$ cat config.mk
export PLATFORM = ihp-sg13g2
export DESIGN_NAME = dac_cfg_loader
export DESIGN_NICKNAME = d
export VERILOG_FILES = /design/src/rtl/dac_cfg_pkg.sv /design/src/rtl/cfg_frame_rx.sv /design/src/rtl/dac_cfg_loader.sv
export SDC_FILE = /design/constraint.sdc
export NUM_CORES = 1
export LEC_CHECK = 0
export BUFFER_PORTS_ARGS = -buffer_cell sg13g2_buf_2
export CORE_ASPECT_RATIO = 1.1
export CORE_MARGIN = 22
export CORE_UTILIZATION = 63
export CTS_CLUSTER_SIZE = 8
export DETAILED_ROUTE_END_ITERATION = 10
export PLACE_DENSITY = 0.88
export SETUP_SLACK_MARGIN = 0.4
export SYNTH_ARGS = -nofsm -noshare
export SYNTH_HDL_FRONTEND = slang
export SYNTH_SLANG_ARGS = --single-unit
$ cat constraint.sdc
create_clock -name clk -period 3 [get_ports clk]
set_input_delay 0.15 -clock clk [delete_from_list [all_inputs] [get_ports clk]]
set_output_delay 0.15 -clock clk [all_outputs]
set_load 0.005 [all_outputs]
$ cat src/rtl/dac_cfg_pkg.sv
// Shared types, limits and helpers for the DAC serial configuration loader.
// The legacy ST_* constants mirror the receiver state enum one-to-one.
package dac_cfg_pkg;

    localparam int NCH_MAX = 16;
    localparam int W_MAX   = 16;

    typedef enum logic [2:0] {
        RX_IDLE   = 3'd0,
        RX_ADDR   = 3'd1,
        RX_DATA   = 3'd2,
        RX_PAR    = 3'd3,
        RX_COMMIT = 3'd4
    } rx_state_e;

    localparam logic [2:0] ST_IDLE   = 3'(RX_IDLE);
    localparam logic [2:0] ST_ADDR   = 3'(RX_ADDR);
    localparam logic [2:0] ST_DATA   = 3'(RX_DATA);
    localparam logic [2:0] ST_PAR    = 3'(RX_PAR);
    localparam logic [2:0] ST_COMMIT = 3'(RX_COMMIT);

    function automatic int addr_width(input int nch);
        return (nch > 1) ? $clog2(nch) : 1;
    endfunction

    localparam int AW_MAX    = addr_width(NCH_MAX);
    localparam int PAR_VEC_W = AW_MAX + W_MAX + 1;

    // Start bit + address + data + parity.
    function automatic int frame_len(input int aw, input int w);
        return aw + w + 2;
    endfunction

    function automatic logic odd_ones(input logic [PAR_VEC_W-1:0] v);
        return ^v;
    endfunction

endpackage

$ cat src/rtl/cfg_frame_rx.sv
// Serial frame receiver: start detect, address/data shift, even-parity and
// address-range check. Results are held stable while commit is high.
module cfg_frame_rx
    import dac_cfg_pkg::*;
#(
    parameter int NCH = 4,
    parameter int W   = 8,
    parameter int AW  = 2
) (
    input  logic          clk,
    input  logic          rst,
    input  logic          sdi,
    input  logic          sen,
    output logic [AW-1:0] addr,
    output logic [W-1:0]  data,
    output logic          commit,
    output logic          ok,
    output logic          busy
);

    localparam int            CW        = $clog2(W_MAX + 1);
    localparam logic [CW-1:0] ADDR_LAST = CW'(AW - 1);
    localparam logic [CW-1:0] DATA_LAST = CW'(W - 1);
    localparam logic [AW:0]   NCH_LIM   = (AW + 1)'(NCH);

    logic [2:0]    state_r, state_nxt_s;
    logic [CW-1:0] cnt_r, cnt_nxt_s;
    logic [AW-1:0] addr_r, addr_nxt_s;
    logic [W-1:0]  data_r, data_nxt_s;
    logic          ok_r, ok_nxt_s;
    logic          busy_r;
    logic          commit_r;

    // Next-state, shift and check logic; only qualified bits advance the frame.
    always_comb begin
        state_nxt_s = state_r;
        cnt_nxt_s   = cnt_r;
        addr_nxt_s  = addr_r;
        data_nxt_s  = data_r;
        ok_nxt_s    = ok_r;
        case (state_r)
            ST_IDLE: begin
                if (sen && sdi) begin
                    state_nxt_s = ST_ADDR;
                    cnt_nxt_s   = '0;
                    addr_nxt_s  = '0;
                    data_nxt_s  = '0;
                    ok_nxt_s    = 1'b0;
                end else begin
                    state_nxt_s = ST_IDLE;
                end
            end
            ST_ADDR: begin
                if (sen) begin
                    addr_nxt_s    = addr_r << 1;
                    addr_nxt_s[0] = sdi;
                    if (cnt_r == ADDR_LAST) begin
                        state_nxt_s = ST_DATA;
                        cnt_nxt_s   = '0;
                    end else begin
                        cnt_nxt_s = cnt_r + CW'(1);
                    end
                end else begin
                    state_nxt_s = ST_ADDR;
                end
            end
            ST_DATA: begin
                if (sen) begin
                    data_nxt_s    = data_r << 1;
                    data_nxt_s[0] = sdi;
                    if (cnt_r == DATA_LAST) begin
                        state_nxt_s = ST_PAR;
                        cnt_nxt_s   = '0;
                    end else begin
                        cnt_nxt_s = cnt_r + CW'(1);
                    end
                end else begin
                    state_nxt_s = ST_DATA;
                end
            end
            ST_PAR: begin
                if (sen) begin
                    // Even parity over address, data and the parity bit itself.
                    ok_nxt_s    = ~odd_ones(PAR_VEC_W'({addr_r, data_r, sdi}))
                                  && ({1'b0, addr_r} < NCH_LIM);
                    state_nxt_s = ST_COMMIT;
                end else begin
                    state_nxt_s = ST_PAR;
                end
            end
            ST_COMMIT: begin
                state_nxt_s = ST_IDLE;
                cnt_nxt_s   = '0;
            end
            default: begin
                state_nxt_s = ST_IDLE;
                cnt_nxt_s   = '0;
            end
        endcase
    end

    // Receiver state registers and registered status decode.
    always_ff @(posedge clk) begin
        if (rst) begin
            state_r  <= ST_IDLE;
            cnt_r    <= '0;
            addr_r   <= '0;
            data_r   <= '0;
            ok_r     <= 1'b0;
            busy_r   <= 1'b0;
            commit_r <= 1'b0;
        end else begin
            state_r  <= state_nxt_s;
            cnt_r    <= cnt_nxt_s;
            addr_r   <= addr_nxt_s;
            data_r   <= data_nxt_s;
            ok_r     <= ok_nxt_s;
            busy_r   <= (state_nxt_s != ST_IDLE);
            commit_r <= (state_nxt_s == ST_COMMIT);
        end
    end

    assign addr   = addr_r;
    assign data   = data_r;
    assign commit = commit_r;
    assign ok     = ok_r;
    assign busy   = busy_r;

endmodule

$ cat src/rtl/dac_cfg_loader.sv
// Addressed, parity-checked serial loader feeding NCH double-buffered
// W-bit channel registers (shadow bank -> active bank).
module dac_cfg_loader
    import dac_cfg_pkg::*;
#(
    parameter int NCH = 4,
    parameter int W   = 8
) (
    input  logic           clk,
    input  logic           rst,
    input  logic           sdi,
    input  logic           sen,
    input  logic           update,
    input  logic           auto_upd,
    output logic [NCH*W-1:0] cfg_o,
    output logic [NCH-1:0] loaded_o,
    output logic           busy_o,
    output logic           frame_ok_o,
    output logic           err_o
);

    localparam int AW = addr_width(NCH);

    logic [AW-1:0] addr_s;
    logic [W-1:0]  data_s;
    logic          commit_s;
    logic          ok_s;
    logic          busy_s;
    logic          acc_s;
    logic          rej_s;

    logic [W-1:0]   shadow_r [NCH];
    logic [W-1:0]   active_r [NCH];
    logic [NCH-1:0] loaded_r;
    logic           frame_ok_r;
    logic           err_r;

    cfg_frame_rx #(
        .NCH (NCH),
        .W   (W),
        .AW  (AW)
    ) u_rx (
        .clk    (clk),
        .rst    (rst),
        .sdi    (sdi),
        .sen    (sen),
        .addr   (addr_s),
        .data   (data_s),
        .commit (commit_s),
        .ok     (ok_s),
        .busy   (busy_s)
    );

    assign acc_s = commit_s & ok_s;
    assign rej_s = commit_s & ~ok_s;

    // Shadow bank and loaded flags take only accepted frames.
    always_ff @(posedge clk) begin
        if (rst) begin
            for (int k = 0; k < NCH; k++) begin
                shadow_r[k] <= '0;
            end
            loaded_r <= '0;
        end else begin
            for (int k = 0; k < NCH; k++) begin
                if (acc_s && (addr_s == AW'(k))) begin
                    shadow_r[k] <= data_s;
                    loaded_r[k] <= 1'b1;
                end
            end
        end
    end

    // Active bank: a fresh commit beats the stale shadow when update coincides.
    always_ff @(posedge clk) begin
        if (rst) begin
            for (int k = 0; k < NCH; k++) begin
                active_r[k] <= '0;
            end
        end else begin
            for (int k = 0; k < NCH; k++) begin
                if (acc_s && (addr_s == AW'(k)) && (auto_upd || update)) begin
                    active_r[k] <= data_s;
                end else if (update) begin
                    active_r[k] <= shadow_r[k];
                end
            end
        end
    end

    // One-cycle status pulses following the commit cycle.
    always_ff @(posedge clk) begin
        if (rst) begin
            frame_ok_r <= 1'b0;
            err_r      <= 1'b0;
        end else begin
            frame_ok_r <= acc_s;
            err_r      <= rej_s;
        end
    end

    for (genvar g = 0; g < NCH; g++) begin : g_cfg
        assign cfg_o[g*W +: W] = active_r[g];
    end

    assign loaded_o   = loaded_r;
    assign busy_o     = busy_s;
    assign frame_ok_o = frame_ok_r;
    assign err_o      = err_r;

endmodule

Word level (Yosys, flattened, before mapping)
Memories as Yosys holds them, arrays and structs flattened.
Index checks and enable logic that the tools add are counted.
W data, S select, Z words.

operators by class
  add/subtract/negate cells = 1
  $mul = 0
  div/mod/pow operators = 0
  magnitude comparators = 0
  equality and inequality tests = 13
  shift operators = 0
  muxes and demuxes = 73
  bitwise operators = 17
  reductions and logical operators = 21

operator list
  kind                   number
  $mux W8                14
  $mux W1                42
  $mux W5                5
  $reduce_xor A21 Y1     1
  $pmux W5 S4            1
  $pmux W8 S2            1
  $mux W3                5
  $or A1 B1 Y1           12
  $pmux W3 S4            1
  $logic_and A1 B1 Y1    9
  $reduce_and A3 Y1      3
  $eq A3 B2 Y1 const B   2
  $ne A2 B2 Y1 const B   3
  $reduce_bool A2 Y1     3
  $add A5 B1 Y5 const B  1
  $eq A5 B1 Y1 const B   1
  $eq A5 B3 Y1 const B   1
  $eq A2 B2 Y1 const B   2
  $mux W2                2
  $pmux W2 S2            1
  $reduce_and A4 Y1      1
  $eq A3 B1 Y1 const B   1
  $eq A3 B3 Y1 const B   1
  $logic_not A3 Y1       1
  other kinds (8)        11

word-level totals
  bits in registers = 27
  latch bits = 0
  RAM bits = 64
  memory bits (read-only) = 0
  bits of input ports = 6
  word-level logic and storage cells = 140
  memories = 2

memories
  name      depth  width  read ports  clocked after memory_dff  wr ports  line                  source
  active_r  4      8      4           0                         4         dac_cfg_loader.sv:33  logic [W-1:0] active_r [NCH];
  shadow_r  4      8      4           0                         4         dac_cfg_loader.sv:32  logic [W-1:0] shadow_r [NCH];

Logic depth before layout (Yosys ltp)
  word-level depth = 8
  mapped depth = 7
  depth with buffers taken out = 5

Cells and area by module
From an unflattened synthesis, not the netlist that was laid out.

unflattened totals
  cells, all modules = 504
  area, all modules = 8,390.4 µm²

by module, submodules not included
  module          times used  cells an instance  area each (µm²)
  dac_cfg_loader  1           367                6,245.8
  cfg_frame_rx    1           137                2,144.6

Worst setup path before layout
OpenSTA, ideal clock, no wires.

  path kind = register -> register
  from = register u_rx.addr_r[0], in the netlist u_rx.addr[0]
  to = memory active_r[0][2]
  setup time = 0.120 ns
  arrival = 0.946 ns
  slack = 1.934 ns
  stages on the path, launching flop included = 7
  clock period less this slack = 1.066 ns
  path through = dfrbpq_1 > nand2b_2 > nor3_2 > a21o_2 > buf_8 > nand3_1 > nand3_1

RTL lines
  item                    line                  source
  from (decl)             cfg_frame_rx.sv:28    logic [AW-1:0] addr_r, addr_nxt_s;
  from (signal assigned)  cfg_frame_rx.sv:115   addr_r <= addr_nxt_s;
  to (decl)               dac_cfg_loader.sv:33

==> out/summary.txt <==
TritonCTS clock tree = done
failing checks = max-fanout violations
DRC Markers = 0
Min Hold Slack = 0.06642 ns
largest net degree at the start of global routing = 17
Synth Flop Type = dfrbpq_1
post-synthesis cell count = 442
worst slew pin tran = 0.3726 ns
vias per cell = 5.888
multi-input logic area = 2794 µm²
deepest clock path buffer count = 2
root buffer cell = buf_4
TritonRoute pass-1 iters = 4
HP Class = in -> reg
# setup viols final = 0
post_cts resized = 0
register area = 4409 µm²
row count = 30
skew final = 0.004198 ns
Setup Buffers After CTS = 0
critical path data arrival time = 1.75 ns
Setup TNS = 0 ns
vias in the first global route = 3423
CTS Buf Count = 17
RSZ-0062 raised after global routing = false
crit path time final = 1.548 ns
Startpoint Class = input port
max-fanout violation count = 1
Final Hold Viols = 0
final RePlAce weighted congestion = 0.4748
Worst setup EP type = register
total power = 2.415 mW
Final HPWL DP = 10770 µm
H-tree levels = 4
Pwr Density = 263.9 nW/µm²
Initial Util = 64.89%
Final nets = 601
Static Leak = 228.8 nW
initial antenna violation count = 0
worst hold stages = 3
CTS clk-pin slew, worst paths = 0.04 ns
Clock Sinks = 90
width of the die = 149.6 µm
global-route wire length before repair = 22300 µm
worst r2r path cells = 6
CTS Hold Bufs = 1
#FFs+latches synth = 90
Antenna Violating Nets Remaining = 0
grt total ovfl = 0
most frequent cells in the layout = dfrbpq_1 (90), tiehi (90), inv_1 (50)
Total GRT Usage = 8.287%
outcome = finished with violations
Distinct cells, synth = 34
Slew Limit Fails = 0
sequential-to-total area share from yosys stat = 57.01%
worst path required time = 3.20 ns
Slew headroom = 85.14%
YS warnings = 1
via count = 3527
fill cell count = 476
Final period util = 51.59%
drt wl/cell = 23.56 µm
PortBufs = 44
mean post-synth cell area = 17.50 µm²
core box area = 11920 µm²
Area Overhead vs Synth = 18.34%
final wirelength = 14120 µm
Crit Path Max Fanout = 8
Skew-Pair Late Insertion Delay = 0.33 ns
n_diodes = 0
Worst Path Class, Setup = in -> reg
max cap viols = 0
Worst IR Drop VDD = 1884 µV
share of cells above drive strength 1 = 12.52%
num tapcells = 0
I/O pin count = 45
Fmax = 646.1 MHz
mapped cell area = 7735 µm²
Die Height = 160.2 µm
area of the die = 23970 µm²
DR iter-0 viols = 286
==> worst max-delay path: stages <==
cell           delay [ns]
dlygate4sd3_1        0.36
buf_2                0.12
buf_1                0.15
buf_1                0.17
nor3_1               0.27
a21oi_1              0.20
or2_1                0.21
o21ai_1              0.11
==> cell families after synthesis <==
group | share of synthesized area (%)
buf+inv | 6.781
xor+xnor | 2.065
flops | 57.01
mux | 2.112
simple gates | 16.92
other cells | 0.09385
compound gates | 15.02
==> power breakdown <==
| part | internal (mW) | switching (mW) |
|---|---|---|
| clock network | 0.408 | 0.290 |
| registers | 1.63 | 0.00388 |
| logic | 0.0248 | 0.0607 |
| total | 2.06 | 0.354 |
==> synthesized netlist by cell type, types with 2 or more instances <==
cell type | instances | share of area (%)
a21o_1 | 7 | 1.1
mux2_1 | 9 | 2.1
nand3b_1 | 3 | 0.49
and3_1 | 3 | 0.49
buf_1 | 13 | 1.2
or2_1 | 4 | 0.47
nor4_1 | 3 | 0.42
nor3_1 | 10 | 1.2
a22oi_1 | 43 | 6.0
buf_2 | 12 | 1.4
a21oi_1 | 27 | 3.2
buf_4 | 4 | 0.75
and4_1 | 2 | 0.38
nand2b_1 | 9 | 1.1
nor2_1 | 23 | 2.2
and2_1 | 21 | 2.5
dfrbpq_1 | 90 | 57
nor2b_1 | 4 | 0.47
nand2_1 | 28 | 2.6
inv_1 | 44 | 3.1
a21oi_2 | 6 | 1.1
xnor2_1 | 11 | 2.1
nor3_2 | 3 | 0.63
o21ai_1 | 27 | 3.2
nand2b_2 | 2 | 0.38
nand3_1 | 26 | 3.1
==> metal layers <==
| metal | routed length, µm | GRT usage, % | up-vias |
|---|---|---|---|
| Metal5 | 0 | 0 | - |
| Metal4 | 932 | 0.8762 | 0 |
| Metal3 | 5379 | 11.06 | 145 |
| Metal2 | 7803 | 22.59 | 1582 |
| Metal1 | - | - | 1800 |
==> area by class of cell <==
type / instances / share of cell area, %
Clock inverter: 6 / 0.3568
Sequential cell: 90 / 48.17
Multi-Input combinational cell: 277 / 30.53
Tie cell: 90 / 7.136
Clock buffer: 17 / 4.281
Inverter: 44 / 2.616
Timing Repair Buffer: 75 / 6.918
==> state kept, by name, indices dropped and copies added, names as in the netlist, 2 cells and up <==
register,flops
active_r,32
shadow_r,32
u_rx.cnt_r,5
u_rx.state_r,3
loaded_o,4
u_rx.addr,2
u_rx.data,8
==> final timing paths <==
path	from	to	slack (ns)
worst min-delay path	sdi	u_rx.data[0]$_SDFFE_PP0P_	0.07
worst max register to register	u_rx.state_r[2]$_SDFF_PP0_	active_r[1][1]$_SDFFCE_PN0P_	1.61
worst min register to register	active_r[2][1]$_SDFFCE_PN0P_	active_r[2][1]$_SDFFCE_PN0P_	0.29
worst max-delay path	rst	active_r[2][7]$_SDFFCE_PN0P_	1.45
==> through the flow <==
stage	area, µm²	worst slack (ns)	utilization [%]	instances
floorplan	8381	1.934	-	531
detailed placement	8713	1.543	73.09	575
global placement	8713	1.622	73.09	575
finish	9154	1.452	76.79	599
CTS	9154	1.492	76.79	599
global route	9154	1.359	76.79	599
Power figures use the tool's default switching activity.
